[src/rtl/store_buffer_pkg.sv]
// Shared types and sizing constants for the posted-write store buffer.
package store_buffer_pkg;

    localparam int SB_DEPTH_DEF = 4;
    localparam int SB_AW        = 32;
    localparam int SB_DW        = 32;
    localparam int SB_PTR_W     = $clog2(SB_DEPTH_DEF);
    localparam int SB_CNT_W     = $clog2(SB_DEPTH_DEF + 1);

    typedef struct packed {
        logic [SB_AW-1:0] addr;
        logic [SB_DW-1:0] data;
        logic             valid;
    } sb_entry_t;

endpackage

[src/rtl/store_buffer_if.sv]
// CPU-side and Data_Memory-side signals of the store buffer; suffixes are as seen from the buffer.
interface store_buffer_if
    import store_buffer_pkg::*;
#(
    parameter int AW = SB_AW,
    parameter int DW = SB_DW
);
    logic [AW-1:0] cpu_addr_i;
    logic [DW-1:0] cpu_wdata_i;
    logic          cpu_memwrite_i;
    logic          cpu_memread_i;
    logic [DW-1:0] cpu_rdata_o;
    logic          stall_o;
    logic          empty_o;
    logic [AW-1:0] mem_addr_o;
    logic [DW-1:0] mem_wdata_o;
    logic          mem_memwrite_o;
    logic          mem_memread_o;
    logic [DW-1:0] mem_rdata_i;

    modport slave (
        input  cpu_addr_i, cpu_wdata_i, cpu_memwrite_i, cpu_memread_i, mem_rdata_i,
        output cpu_rdata_o, stall_o, empty_o, mem_addr_o, mem_wdata_o,
               mem_memwrite_o, mem_memread_o
    );

    modport master (
        output cpu_addr_i, cpu_wdata_i, cpu_memwrite_i, cpu_memread_i, mem_rdata_i,
        input  cpu_rdata_o, stall_o, empty_o, mem_addr_o, mem_wdata_o,
               mem_memwrite_o, mem_memread_o
    );

endinterface

[src/rtl/store_buffer_match.sv]
// Youngest-first address match across the queued entries; purely combinational.
module store_buffer_match
    import store_buffer_pkg::*;
#(
    parameter int DEPTH = SB_DEPTH_DEF,
    parameter int PTR_W = $clog2(DEPTH)
) (
    input  sb_entry_t        entries_i [DEPTH],
    input  logic [PTR_W-1:0] tail_i,
    input  logic [SB_AW-1:0] addr_i,
    output logic             hit_o,
    output logic [PTR_W-1:0] hit_idx_o
);

    logic [PTR_W-1:0] idx;

    // Walk from oldest (tail-DEPTH) to youngest (tail-1) so the youngest match is written last.
    always_comb begin
        // NOTE: every output gets a default before the loop, otherwise a miss would infer a latch.
        hit_o     = 1'b0;
        hit_idx_o = '0;
        idx       = '0;
        for (int k = DEPTH; k >= 1; k--) begin
            idx = tail_i - PTR_W'(k);
            if (entries_i[idx].valid && (entries_i[idx].addr == addr_i)) begin
                hit_o     = 1'b1;
                hit_idx_o = idx;
            end
        end
    end

endmodule

[src/rtl/store_buffer.sv]
// Posted-write store buffer between MEM-stage control and Data_Memory with load forwarding.
// Optional build macro STORE_BUF_COALESCE_EN merges a store into the youngest matching entry.
module store_buffer
    import store_buffer_pkg::*;
#(
    parameter int DEPTH = SB_DEPTH_DEF
) (
    input logic           clk_i,
    input logic           rst_i,
    store_buffer_if.slave bus
);

    localparam int PTR_W = $clog2(DEPTH);
    localparam int CNT_W = $clog2(DEPTH + 1);

    sb_entry_t        entries_q [DEPTH];
    sb_entry_t        entries_d [DEPTH];
    logic [PTR_W-1:0] head_q, head_d;
    logic [PTR_W-1:0] tail_q, tail_d;
    logic [CNT_W-1:0] count_q, count_d;

    logic             hit;
    logic [PTR_W-1:0] hit_idx;
    logic             is_load, is_store, full, drain, coalesce, stall, alloc;

    store_buffer_match #(
        .DEPTH (DEPTH),
        .PTR_W (PTR_W)
    ) u_match (
        .entries_i (entries_q),
        .tail_i    (tail_q),
        .addr_i    (bus.cpu_addr_i),
        .hit_o     (hit),
        .hit_idx_o (hit_idx)
    );

    // A raw read request keeps the memory port busy even when it collides with a store.
    always_comb begin
        is_store = bus.cpu_memwrite_i;
        is_load  = bus.cpu_memread_i & ~bus.cpu_memwrite_i;
        full     = (count_q == CNT_W'(DEPTH));
        drain    = ~rst_i & ~bus.cpu_memread_i & (count_q != '0);
`ifdef STORE_BUF_COALESCE_EN
        coalesce = is_store & hit & ~(drain & (hit_idx == head_q));
`else
        coalesce = 1'b0;
`endif
        stall    = is_store & full & ~coalesce;
        alloc    = is_store & ~stall & ~coalesce;
    end

    always_comb begin
        entries_d = entries_q;
        head_d    = head_q;
        tail_d    = tail_q;
        if (drain) begin
            entries_d[head_q].valid = 1'b0;
            head_d                  = head_q + 1'b1;
        end
        if (alloc) begin
            entries_d[tail_q] = '{addr: bus.cpu_addr_i, data: bus.cpu_wdata_i, valid: 1'b1};
            tail_d            = tail_q + 1'b1;
        end
        if (coalesce) begin
            entries_d[hit_idx].data = bus.cpu_wdata_i;
        end
        count_d = count_q + CNT_W'(alloc) - CNT_W'(drain);
    end

    always_comb begin
        bus.cpu_rdata_o    = '0;
        bus.mem_addr_o     = '0;
        bus.mem_wdata_o    = '0;
        bus.mem_memwrite_o = 1'b0;
        bus.mem_memread_o  = 1'b0;
        if (drain) begin
            bus.mem_memwrite_o = 1'b1;
            bus.mem_addr_o     = entries_q[head_q].addr;
            bus.mem_wdata_o    = entries_q[head_q].data;
        end else if (is_load && !hit) begin
            bus.mem_memread_o = 1'b1;
            bus.mem_addr_o    = bus.cpu_addr_i;
        end
        if (is_load) begin
            bus.cpu_rdata_o = hit ? entries_q[hit_idx].data : bus.mem_rdata_i;
        end
        bus.stall_o = stall;
        bus.empty_o = (count_q == '0);
    end

    // NOTE: state updates use <= so every flop samples the pre-edge values of its _d inputs.
    always_ff @(posedge clk_i) begin
        if (rst_i) begin
            head_q  <= '0;
            tail_q  <= '0;
            count_q <= '0;
            // NOTE: only valid bits are cleared; addr/data of an invalid entry are never observed.
            for (int i = 0; i < DEPTH; i++) begin
                entries_q[i].valid <= 1'b0;
            end
        end else begin
            head_q    <= head_d;
            tail_q    <= tail_d;
            count_q   <= count_d;
            entries_q <= entries_d;
        end
    end

endmodule

[src/flat_wrapper.sv]
// flat-port wrapper written by rule: the top's interface ports become plain ports
module store_buffer_flat import store_buffer_pkg::*;
#(
    parameter int DEPTH = SB_DEPTH_DEF
)
  (clk_i, rst_i, bus_cpu_addr_i, bus_cpu_wdata_i, bus_cpu_memwrite_i, bus_cpu_memread_i, bus_mem_rdata_i, bus_cpu_rdata_o, bus_stall_o, bus_empty_o, bus_mem_addr_o, bus_mem_wdata_o, bus_mem_memwrite_o, bus_mem_memread_o);
  store_buffer_if bus_i ();
  input logic clk_i;
  input logic rst_i;
  input wire logic [$bits(bus_i.cpu_addr_i)-1:0] bus_cpu_addr_i;
  input wire logic [$bits(bus_i.cpu_wdata_i)-1:0] bus_cpu_wdata_i;
  input wire logic [$bits(bus_i.cpu_memwrite_i)-1:0] bus_cpu_memwrite_i;
  input wire logic [$bits(bus_i.cpu_memread_i)-1:0] bus_cpu_memread_i;
  input wire logic [$bits(bus_i.mem_rdata_i)-1:0] bus_mem_rdata_i;
  output wire logic [$bits(bus_i.cpu_rdata_o)-1:0] bus_cpu_rdata_o;
  output wire logic [$bits(bus_i.stall_o)-1:0] bus_stall_o;
  output wire logic [$bits(bus_i.empty_o)-1:0] bus_empty_o;
  output wire logic [$bits(bus_i.mem_addr_o)-1:0] bus_mem_addr_o;
  output wire logic [$bits(bus_i.mem_wdata_o)-1:0] bus_mem_wdata_o;
  output wire logic [$bits(bus_i.mem_memwrite_o)-1:0] bus_mem_memwrite_o;
  output wire logic [$bits(bus_i.mem_memread_o)-1:0] bus_mem_memread_o;
  assign bus_i.cpu_addr_i = bus_cpu_addr_i;
  assign bus_i.cpu_wdata_i = bus_cpu_wdata_i;
  assign bus_i.cpu_memwrite_i = bus_cpu_memwrite_i;
  assign bus_i.cpu_memread_i = bus_cpu_memread_i;
  assign bus_i.mem_rdata_i = bus_mem_rdata_i;
  assign bus_cpu_rdata_o = bus_i.cpu_rdata_o;
  assign bus_stall_o = bus_i.stall_o;
  assign bus_empty_o = bus_i.empty_o;
  assign bus_mem_addr_o = bus_i.mem_addr_o;
  assign bus_mem_wdata_o = bus_i.mem_wdata_o;
  assign bus_mem_memwrite_o = bus_i.mem_memwrite_o;
  assign bus_mem_memread_o = bus_i.mem_memread_o;
  store_buffer #(.DEPTH(DEPTH)) u_core (.clk_i(clk_i), .rst_i(rst_i), .bus(bus_i));
endmodule
[config.mk]
export PLATFORM = asap7
export DESIGN_NAME = store_buffer_flat
export DESIGN_NICKNAME = d
export VERILOG_FILES = /design/src/rtl/store_buffer_pkg.sv /design/src/rtl/store_buffer_if.sv /design/src/rtl/store_buffer_match.sv /design/src/rtl/store_buffer.sv /design/src/flat_wrapper.sv
export SDC_FILE = /design/constraint.sdc
export NUM_CORES = 1
export LEC_CHECK = 0
export BUFFER_PORTS_ARGS = -buffer_cell BUFx2_ASAP7_75t_R
export CELL_PAD_IN_SITES_DETAIL_PLACEMENT = 1
export CELL_PAD_IN_SITES_GLOBAL_PLACEMENT = 1
export CORE_ASPECT_RATIO = 1.2
export CORE_MARGIN = 2.5
export CORE_UTILIZATION = 48
export CORNER = WC
export CTS_CLUSTER_DIAMETER = 20
export DETAILED_ROUTE_END_ITERATION = 6
export PLACE_DENSITY = 0.81
export SLEW_MARGIN = 10
export SYNTH_ARGS = -nofsm -noshare
export SYNTH_HDL_FRONTEND = slang
export SYNTH_SLANG_ARGS = --single-unit
export TNS_END_PERCENT = 1
[constraint.sdc]
# times in ps, capacitances in fF
create_clock -name clk_i -period 1190 [get_ports clk_i]
set_clock_uncertainty 10 [all_clocks]
set_input_delay 178.5 -clock clk_i [delete_from_list [all_inputs] [get_ports clk_i]]
set_output_delay 178.5 -clock clk_i [all_outputs]
set_load 1 [all_outputs]
==> results.sh, run 1 <==
export IMPL_outcome="complete, but fails checks"
export IMPL_violations="negative setup slack"
export IMPL_r2r_end="u_core.entries_q[68]"
export IMPL_startpoint_type="flop"
export IMPL_reg2reg_from="u_core.tail_q[1]"
export IMPL_yosys_area_top_type_share_pct=23.30
export IMPL_cp_common_cell="BUFx2"
export IMPL_setup_violations=64
export IMPL_dr_wl_m4_um=1064
export IMPL_synth_distinct_cells=45
export IMPL_hold_buffers=0
export IMPL_grt_max_degree=79
export IMPL_drt_iter0_drc=790
export IMPL_ys_seq_elements=267
export IMPL_syn_to_final_growth_pct=6.266
export IMPL_routabilityCongestion=0.6428
export IMPL_drc=0
export IMPL_synth_simple_gate_area_share_pct=26.03
export IMPL_timing_final_crit_share_pct=105.6
export IMPL_die_w_um=29.09
export IMPL_synth_area_um2=334.2
export IMPL_tritoncts="built"
export IMPL_finalPower_mw=1.619
export IMPL_layout_common_cells="AO21x1, NOR2x1, NAND2x1"
export IMPL_start_util_pct=48.59
export IMPL_clock_path_buffers=3
export IMPL_grt_pass1_vias=25989
export IMPL_hold_class="input pin to flop"
export IMPL_synth_nets=3046
export IMPL_cp_required_ps=1002
export IMPL_clk_pin_slew_ps=24
export IMPL_slew_violations=0
export IMPL_synth_comb_area_leader="compound AO/OA/AOI/OAI gates"
export IMPL_holdPathEnd="u_core.entries_q[140]"
export IMPL_async_flop_share_pct=0
export IMPL_wl_per_cell_um=3.233
export IMPL_synth_xor_area_share_pct=3.696
export IMPL_place_area_um2=340.3
export IMPL_grt_pass1_wl_um=15170
export IMPL_ios=200
export IMPL_hold_ws_ps=76.35
export IMPL_ctsHtreeMaxLevel=1
export IMPL_tightest_slew_ps=292.1
export IMPL_drive_gt1_share_pct=35.52
export IMPL_cts_buffers=18
export IMPL_slew_headroom_pct=8.715
export IMPL_rsz0062_at_grt="true"
export IMPL_yosysTopAreaCell="DFFHQNx1"
export IMPL_max_stage_delay_ps=136
export IMPL_antenna_left=0
export IMPL_final_common_cell="AO21x1"
export IMPL_fin_nets=3082
export IMPL_wl_um=10360
export IMPL_leakage_nw=4245
export IMPL_cap_violations=0
export IMPL_max_freq_mhz=796.1
export IMPL_critical_path_slowest_cell="DFFHQNx3"
export IMPL_cts_root_buffer="BUFx8"
export IMPL_path_buf_inv=5
export IMPL_fin_setup_tns_ps=-2270
export IMPL_wl_m2_um=3439
export IMPL_grt_overflow=0
export IMPL_synth_area_top_cells="DFFHQNx1, AO21x1, OA211x2"
export IMPL_fin_crit_ps=1256
export IMPL_cp_arrival_ps=1068
export IMPL_diodes=0
export IMPL_clock_latency_ps=128
export IMPL_synth_compound_area_share_pct=37.28
export IMPL_synthCells=2945
export IMPL_routed_via_count=28047
export IMPL_yosysWarnings=1
export IMPL_grt_use_total_pct=12.00
export IMPL_first_pass_iters=4
export IMPL_post_route_util_pct=51.63
export IMPL_critPathTopFamily="simple AND/OR/NAND/NOR gates"
export IMPL_die_y_um=33.90
export IMPL_crit_chain="BUFx12f > BUFx4 > BUFx2 > NAND2x1 > OA21x2 > AOI211x1 > OR4x1 > OR5x1 > NOR3x1 > AND2x2 > BUFx2 > OR3x1 > OA211x2 > AO31x2 > AO32x1 > AOI21x1 > BUFx3"
export IMPL_whs_path_depth=2
export IMPL_endpoint_kind="output port"
export IMPL_die_area_um2=986.1
export IMPL_min_from="bus_cpu_wdata_i[9]"
export IMPL_wl_m3_um=5429
export IMPL_coreArea_um2=687.7
export IMPL_worst_slack_ps=-66.15
export IMPL_power_density_mw_per_mm2=4558
export IMPL_finalHoldViolCount=0
export IMPL_synth_adder_area_share_pct=0.06108
export IMPL_peakVddDrop_mv=1.355
export IMPL_dp_hpwl_um=7398
export IMPL_critPathMaxFanout=22
export IMPL_fillers=4906
export IMPL_synth_ff_type="DFFHQNx1"
export IMPL_r2r_cells=8
export IMPL_viasPerCell=8.751
export IMPL_reg2reg_slack_ps=461
export IMPL_clock_sinks=267
export IMPL_syn_area_per_cell_um2=0.1135
export IMPL_path_class="flop to output port"
export IMPL_cp_num_cells=17
export IMPL_io_buffers=199
export IMPL_rows=106
export IMPL_final_area_um2=355.1
export IMPL_synth_seq_area_share_pct=23.30
-- power by group --
group	total [mW]	switching (mW)	internal (mW)
combinational	0.902	0.407	0.493
sequential	0.531	0.137	0.393
clock	0.186	0.0805	0.105
total	1.62	0.624	0.990
-- routing by layer --
layer / global-route usage (%) / part of all wire [%] / up-vias
M1: - / - / 10382
M2: 24.24 / 33 / 15628
M3: 27.17 / 52 / 1784
M4: 2.920 / 10 / 245
M5: 3.119 / 4.0 / 6
M6: 0.006136 / 0.029 / 2
M7: 0.08452 / 0.077 / -
-- worst max path at each step --
stage / from / end / slack [ps]
global route: u_core.tail_q[0] / bus_cpu_rdata_o[20] / -89
floorplan: bus_cpu_addr_i[30] / bus_cpu_rdata_o[7] / 131
global placement: u_core.tail_q[0] / bus_cpu_rdata_o[30] / 23
detailed placement: u_core.tail_q[0] / bus_cpu_rdata_o[30] / 10
CTS: u_core.tail_q[0] / bus_cpu_rdata_o[30] / -58
finish: u_core.tail_q[0] / bus_cpu_rdata_o[29] / -66
-- layout make-up --
type / count / area [um2] / area share (%)
multi-input combinational: 2176 / 225.3 / 63.44
sequential: 267 / 77.97 / 21.96
timing repair inverter: 1 / 0.08748 / 0.02464
inverter: 195 / 9.083 / 2.558
tap: 212 / 6.182 / 1.741
timing repair buffer: 322 / 28.46 / 8.015
clock buffer: 28 / 7.480 / 2.106
clock inverter: 4 / 0.5686 / 0.1601
-- logic make-up after synthesis --
| group | Yosys count |
|---|---|
| AO/OA/AOI/OAI | 1133 |
| AND/OR/NAND/NOR | 962 |
| buffers and inverters | 505 |
| flip-flops | 267 |
| XOR/XNOR | 77 |
| adder cells (fa/ha/maj) | 1 |
-- metrics by stage --
step	setup slack, ps	cells
6_report	-66.15	3205
3_5_place_dp	9.556	3139
5_1_grt	-88.74	3205
4_1_cts	-58.11	3198
2_1_floorplan	131.2	2945
3_3_place_gp	22.80	3139
-- worst reg2reg max path, stage by stage (launching register included) --
cell and delay [ps]:
DFFHQNx3 111, BUFx6f 45, INVx8 29, BUFx2 66, AND2x2 52, AND2x2 125, BUFx5 151, NOR2x1 88
AO21x1 41
-- sequential cells by signal, summed over array words and instances (netlist names) --
register / flops
u_core.entries_q: 260
u_core.tail_q: 2
u_core.head_q: 2
u_core.count_q: 3
-- timing repair --
| action | 4_1_cts | 5_1_grt |
|---|---|---|
| pin swaps | 12 | 6 |
| setup buffers | 16 | 4 |
| resized for setup | 74 | 14 |
| gates cloned | 11 | 1 |
| hold endpoints to repair | 0 | 0 |
| endpoints found under the setup margin | 65 | 65 |
-- synthesized netlist by cell type, types with 5 or more instances --
cell,number
OR4x1,27
BUFx2,266
XNOR2x2,57
OA211x2,246
BUFx6f,6
NOR3x1,15
OR5x1,20
AO211x2,5
DFFHQNx1,267
NOR2x1,299
INVx1,193
OA221x2,16
BUFx3,37
AOI22x1,15
AND3x1,30
AO221x1,8
AOI21x1,63
AND5x1,5
AO31x2,22
AOI211x1,13
OAI22x1,11
OR3x1,81
AND4x1,10
OR2x2,41
AND2x2,136
AO32x1,74
AO22x1,13
OA21x2,132
AO21x1,455
OAI21x1,47
OA222x2,6
NAND2x1,291
XOR2x2,20
No activity file was read; power rests on OpenSTA's default activity.
==> run 2, diff against run 1 <==
--- a/config.mk
+++ b/config.mk
@@ -5,7 +5,7 @@
 export SDC_FILE = /design/constraint.sdc
 export NUM_CORES = 1
 export LEC_CHECK = 0
-export BUFFER_PORTS_ARGS = -buffer_cell BUFx2_ASAP7_75t_R
+export BUFFER_PORTS_ARGS = -buffer_cell BUFx4_ASAP7_75t_R
 export CELL_PAD_IN_SITES_DETAIL_PLACEMENT = 1
 export CELL_PAD_IN_SITES_GLOBAL_PLACEMENT = 1
 export CORE_ASPECT_RATIO = 1.2
==> run 2 against run 1 <==
Compared with the run above:
- the flow still finishes with violations (negative setup slack)
- clock power is essentially flat
- flip-flop and latch count is the same
- first-iteration DRC count shrank 21%
- largest cell class unchanged
- clock-buffer cell count shrank 2
- design area grew 2.1%
==> results.sh, run 2 (synthesis results as in run 1) <==
export IMPL_seqPwrFrac_pct=32.5
export IMPL_viasPerCell=8.756
export IMPL_crit_chain="BUFx2 > INVx4 > AOI211x1 > OA21x2 > OR4x1 > OR5x1 > OR5x1 > NOR2x1 > OA21x2 > AOI21x1 > BUFx6f > OA221x2 > AO32x1 > AOI21x1 > BUFx4"
export IMPL_path_buf_inv=4
export IMPL_wl_m3_um=5419
export IMPL_antenna_left=0
export IMPL_fin_crit_ps=1261
export IMPL_top_layer="M6"
export IMPL_drive_gt1_share_pct=35.84
export IMPL_min_from="rst_i"
export IMPL_grt_use_total_pct=12.03
export IMPL_grt_max_degree=73
export IMPL_coreArea_um2=687.7
export IMPL_post_route_util_pct=52.69
export IMPL_first_pass_iters=6
export IMPL_hold_class="input pin to flop"
export IMPL_io_buffers=199
export IMPL_critPathMaxFanout=27
export IMPL_cp_num_cells=15
export IMPL_reg2reg_from="u_core.count_q[1]"
export IMPL_slew_headroom_pct=13.55
export IMPL_die_w_um=29.09
export IMPL_largestRegisters="u_core.entries_q (260), u_core.count_q (3)"
export IMPL_cts_buffers=18
export IMPL_startpoint_type="flop"
export IMPL_grt_overflow=0
export IMPL_rows=106
export IMPL_clkPwrFrac_pct=11.2
export IMPL_outcome="complete, but fails checks"
export IMPL_swShare_pct=38.55
export IMPL_holdPathEnd="u_core.count_q[1]"
export IMPL_fin_nets=3083
export IMPL_slew_violations=0
export IMPL_routed_via_count=28072
export IMPL_die_y_um=33.90
export IMPL_routabilityCongestion=0.6513
export IMPL_peakVddDrop_mv=1.526
export IMPL_dr_wl_m4_um=1030
export IMPL_stdcell_count=3206
export IMPL_timing_final_crit_share_pct=106.0
export IMPL_final_common_cell="AO21x1"
export IMPL_tritoncts="built"
export IMPL_cp_arrival_ps=1073
export IMPL_die_area_um2=986.1
export IMPL_p_sw_mw=0.6313
export IMPL_critical_path_slowest_cell="DFFHQNx3"
export IMPL_dp_hpwl_um=7433
export IMPL_path_class="flop to output port"
export IMPL_comb_power_share_pct=56.3
export IMPL_ios=200
export IMPL_finalHoldViolCount=0
export IMPL_drc=0
export IMPL_r2r_cells=7
export IMPL_worst_slack_ps=-71.12
export IMPL_tightest_slew_ps=276.6
export IMPL_dp_cells=3135
export IMPL_clk_pin_slew_ps=23
export IMPL_fin_setup_tns_ps=-3432
export IMPL_setup_violations=64
export IMPL_layout_common_cells="AO21x1, NOR2x1, NAND2x1"
export IMPL_start_util_pct=48.59
export IMPL_power_density_mw_per_mm2=4519
export IMPL_power_internal_mw=1.002
export IMPL_clock_sinks=267
export IMPL_drt_iter0_drc=624
export IMPL_diodes=0
export IMPL_hold_ws_ps=74.53
export IMPL_wl_per_cell_um=3.242
export IMPL_largest_reg_flops=260
export IMPL_wl_m2_um=3485
export IMPL_grt_pass1_wl_um=15160
export IMPL_wl_um=10390
export IMPL_cap_violations=0
export IMPL_ctsHtreeMaxLevel=1
export IMPL_max_stage_delay_ps=134
export IMPL_cts_root_buffer="BUFx8"
export IMPL_violations="negative setup slack"
export IMPL_leakage_nw=4496
export IMPL_cp_required_ps=1002
export IMPL_clock_path_buffers=3
export IMPL_reg2reg_slack_ps=483
export IMPL_max_freq_mhz=792.9
export IMPL_critPathTopFamily="compound AO/OA/AOI/OAI gates"
export IMPL_syn_to_final_growth_pct=8.451
export IMPL_grt_pass1_vias=25921
export IMPL_endpoint_kind="output port"
export IMPL_clock_latency_ps=130
export IMPL_whs_path_depth=2
export IMPL_rsz0062_at_grt="true"
export IMPL_top_register="u_core.entries_q"
export IMPL_r2r_end="u_core.entries_q[249]"
run 2: cell type report:
| class | count | area [um2] |
|---|---|---|
| Clock buffer | 26 | 7.144 |
| Clock inverter | 6 | 0.8019 |
| Fill cell | 4862 | 325.3 |
| Inverter | 195 | 9.127 |
| Multi-Input combinational cell | 2173 | 225.1 |
| Sequential cell | 267 | 77.97 |
| Tap cell | 212 | 6.182 |
| Timing Repair Buffer | 326 | 36.03 |
| Timing Repair inverter | 1 | 0.08748 |
run 2: stage by stage:
stage	power (mW)	setup slack, ps	cell area (um2)
after detailed placement	1.420	21.94	345.9
after global routing	1.688	-92.42	362.4
after global placement	1.401	37.88	345.9
after CTS	1.626	-60.43	361.1
final	1.638	-71.12	362.4
after floorplan	1.284	131.2	334.2
run 2: layer usage:
metal	track usage, %	vias to the layer above
M7	0	-
M6	0	0
M5	3.403	4
M4	2.766	280
M3	27.11	1755
M2	24.43	15657
M1	-	10376
run 2: timing repair:
| action | in CTS | in global routing |
|---|---|---|
| resized for setup | 93 | 28 |
| setup buffers | 23 | 2 |
| cloned | 13 | 1 |
| endpoints found under the setup margin | 65 | 65 |
| pin swaps | 24 | 11 |
| hold buffers | 0 | 0 |
run 2: worst max path at each step:
stage	startpoint	to	slack (ps)
final	u_core.tail_q[1]	bus_cpu_rdata_o[29]	-71
after global routing	u_core.tail_q[0]	bus_cpu_rdata_o[30]	-92
after CTS	u_core.tail_q[0]	bus_cpu_rdata_o[30]	-60
after detailed placement	u_core.tail_q[0]	bus_cpu_rdata_o[25]	22
after global placement	u_core.tail_q[0]	bus_cpu_rdata_o[31]	38
after floorplan	bus_cpu_addr_i[30]	bus_cpu_rdata_o[7]	131
run 2: power groups by stage:
stage	Sequential (mW)	Clock, mW	Combinational (mW)
2_1_floorplan	0.513	0	0.772
6_report	0.532	0.183	0.923
3_5_place_dp	0.536	0	0.884
5_1_grt	0.540	0.191	0.957
3_3_place_gp	0.533	0	0.868
4_1_cts	0.530	0.184	0.911
==> run 3, diff against run 2 <==
--- a/config.mk
+++ b/config.mk
@@ -5,6 +5,7 @@
 export SDC_FILE = /design/constraint.sdc
 export NUM_CORES = 1
 export LEC_CHECK = 0
+export ABC_AREA = 1
 export BUFFER_PORTS_ARGS = -buffer_cell BUFx4_ASAP7_75t_R
 export CELL_PAD_IN_SITES_DETAIL_PLACEMENT = 1
 export CELL_PAD_IN_SITES_GLOBAL_PLACEMENT = 1
==> run 3 against run 2 <==
Compared with the run above:
- the flow still finishes with violations (negative setup slack)
- sequential share of layout area fell by 5.2 points
- register-to-register slack got worse by 81 ps
- flip-flop and latch count stayed put
- via count grew 35%
- first-iteration DRC count shrank 6.9%
- combinational power increased by 38%
- total power rose by 18%
- utilization fell by 0.16 points
- highest routed layer is now M7
==> results.sh, run 3 <==
export IMPL_synth_area_um2=443.0
export IMPL_wl_per_cell_um=3.297
export IMPL_grt_max_degree=126
export IMPL_grt_overflow=0
export IMPL_synth_compound_area_share_pct=33.25
export IMPL_drt_iter0_drc=581
export IMPL_synth_most_common_cell="NAND2x1"
export IMPL_leakage_nw=5506
export IMPL_setup_violations=32
export IMPL_yosysTopAreaCell="DFFHQNx1"
export IMPL_rows=122
export IMPL_wl_um=14980
export IMPL_cp_common_cell="NOR2x1"
export IMPL_yosys_top_cells_count="NAND2x1, NOR2x1, INVx1, AOI21x1, OAI21x1"
export IMPL_slew_headroom_pct=12.22
export IMPL_reg2reg_slack_ps=403
export IMPL_largest_reg_flops=260
export IMPL_tightest_slew_ps=280.9
export IMPL_peakVddDrop_mv=1.595
export IMPL_synth_nets=4252
export IMPL_final_common_cell="NAND2x1"
export IMPL_viasPerCell=8.347
export IMPL_grt_use_total_pct=13.69
export IMPL_outcome="complete, but fails checks"
export IMPL_critPathMaxFanout=56
export IMPL_hold_buffers=0
export IMPL_slew_violations=0
export IMPL_ys_seq_elements=267
export IMPL_synth_distinct_cells=31
export IMPL_fin_nets=4324
export IMPL_hold_ws_ps=72.63
export IMPL_p_sw_mw=0.9733
export IMPL_wl_m2_um=4805
export IMPL_syn_area_per_cell_um2=0.1067
export IMPL_cts_buffers=19
export IMPL_routed_via_count=37910
export IMPL_rsz0062_at_grt="true"
export IMPL_dp_cells=4459
export IMPL_synth_adder_area_share_pct=0.04608
export IMPL_power_internal_mw=0.9552
export IMPL_cp_arrival_ps=1020
export IMPL_clock_sinks=267
export IMPL_finalPower_mw=1.934
export IMPL_routabilityCongestion=0.6944
export IMPL_syn_to_final_growth_pct=8.015
export IMPL_largestRegisters="u_core.entries_q (260), u_core.count_q (3)"
export IMPL_dpl_worst_slack_ps=61.73
export IMPL_yosysWarnings=1
export IMPL_synth_xor_area_share_pct=0.5102
export IMPL_max_stage_delay_ps=131
export IMPL_synth_area_top_cells="DFFHQNx1, NAND2x1, AOI21x1"
export IMPL_drc=0
export IMPL_synthCells=4151
export IMPL_cp_startpoint="u_core.tail_q[0]"
export IMPL_ctsHtreeMaxLevel=1
export IMPL_dp_hpwl_um=11130
export IMPL_drive_gt1_share_pct=14.35
export IMPL_layout_common_cells="NAND2x1, NOR2x1, AOI21x1"
export IMPL_stdcell_count=4542
export IMPL_io_buffers=199
export IMPL_crit_path_end="bus_cpu_rdata_o[1]"
export IMPL_coreArea_um2=910.7
export IMPL_finalHoldViolCount=0
export IMPL_critPathTopFamily="simple AND/OR/NAND/NOR gates"
export IMPL_cp_num_cells=21
export IMPL_critical_path_slowest_cell="DFFHQNx3"
export IMPL_die_w_um=32.73
export IMPL_fillers=6879
export IMPL_cap_violations=0
export IMPL_seq_area_um2=77.92
export IMPL_post_route_util_pct=52.54
export IMPL_clock_path_buffers=3
export IMPL_synth_seq_area_share_pct=17.58
export IMPL_first_pass_iters=6
export IMPL_place_area_um2=458.7
export IMPL_reg2reg_from="u_core.tail_q[1]"
export IMPL_clk_pin_slew_ps=27
export IMPL_seqPwrFrac_pct=24.7
export IMPL_wl_m3_um=7755
export IMPL_hold_class="input pin to flop"
export IMPL_ios=200
export IMPL_grt_pass1_vias=34116
export IMPL_final_area_um2=478.5
export IMPL_cts_root_buffer="BUFx8"
export IMPL_tritoncts="built"
export IMPL_path_buf_inv=5
export IMPL_diodes=0
export IMPL_crit_chain="BUFx3 > BUFx10 > NOR2x1 > NOR2x1 > NAND2x1 > NAND3x1 > NAND2x1 > NOR2x1 > NAND2x1 > INVx1 > NAND2x1 > NOR2x1 > NAND2x2 > OAI21x1 > NOR2x1 > BUFx10 > OAI21x1 > AOI21x1 > NOR2x1 > AOI21x1 > BUFx4"
export IMPL_clkPwrFrac_pct=9.8
export IMPL_path_class="flop to output port"
export IMPL_synth_comb_area_leader="simple AND/OR/NAND/NOR gates"
export IMPL_fin_crit_ps=1209
export IMPL_top_register="u_core.entries_q"
export IMPL_endpoint_kind="output port"
export IMPL_die_area_mm2=0.001253
export IMPL_dr_wl_m4_um=1844
export IMPL_antenna_left=0
export IMPL_cp_required_ps=1002
export IMPL_violations="negative setup slack"
export IMPL_yosys_area_top_type_share_pct=17.58
export IMPL_synth_simple_gate_area_share_pct=38.87
export IMPL_startpoint_type="flop"
export IMPL_multiInputGateArea_um2=323.7
export IMPL_r2r_end="u_core.entries_q[121]"
export IMPL_die_y_um=38.28
export IMPL_worst_slack_ps=-18.83
export IMPL_max_freq_mhz=827.2
export IMPL_start_util_pct=48.64
export IMPL_power_density_mw_per_mm2=4042
export IMPL_fin_setup_tns_ps=-415.9
export IMPL_async_flop_share_pct=0
export IMPL_clock_latency_ps=136
export IMPL_r2r_cells=8
export IMPL_swShare_pct=50.33
export IMPL_grt_pass1_wl_um=21290
export IMPL_comb_power_share_pct=65.5
export IMPL_synth_ff_type="DFFHQNx1"
export IMPL_timing_final_crit_share_pct=101.6
## run 3: cell type report
class / instances / area share (%)
well taps: 306 / 1.865
flip-flops and latches: 267 / 16.28
inverters: 408 / 3.882
clock buffers: 27 / 1.454
multi-input cells: 3167 / 67.65
repair buffers: 360 / 8.514
clock inverters: 7 / 0.3474
## run 3: cell families after synthesis
group,count (synthesis)
and+or+nand+nor,1827
adders and majority gates,1
AOI/OAI and AO/OA,1325
xor gates and xnor gates,14
DFF,267
buffers and inverters,717
## run 3: worst min path at each step
stage,slack (ps),from,cells after the start,endpoint
detailed placement,90,u_core.entries_q[211],2,u_core.entries_q[211]
floorplan,87,u_core.entries_q[205],2,u_core.entries_q[205]
global route,65,rst_i,2,u_core.entries_q[0]
global placement,90,u_core.entries_q[205],2,u_core.entries_q[205]
finish,73,rst_i,2,u_core.entries_q[0]
CTS,66,rst_i,2,u_core.entries_q[0]
## run 3: power groups by stage
stage | Combinational [mW] | Sequential (mW) | Clock [mW]
global placement | 1.20 | 0.482 | 0
finish | 1.27 | 0.479 | 0.189
CTS | 1.23 | 0.476 | 0.187
detailed placement | 1.22 | 0.484 | 0
floorplan | 1.03 | 0.470 | 0
global route | 1.31 | 0.485 | 0.194
## run 3: repair_timing
| action | CTS | global route |
|---|---|---|
| gates resized for setup | 104 | 77 |
| pin swaps | 15 | 53 |
| gates cloned | 1 | 6 |
| endpoints found under the setup margin | 62 | 63 |
| setup buffers | 16 | 27 |
## run 3: layer usage
layer  part of all wire [%]  global-route usage [%]
M2                       32                   28.45
M3                       52                   30.24
M4                       12                   3.752
M5                      3.7                   3.305
M6                    0.027                0.004852
M7                    0.053                 0.07027
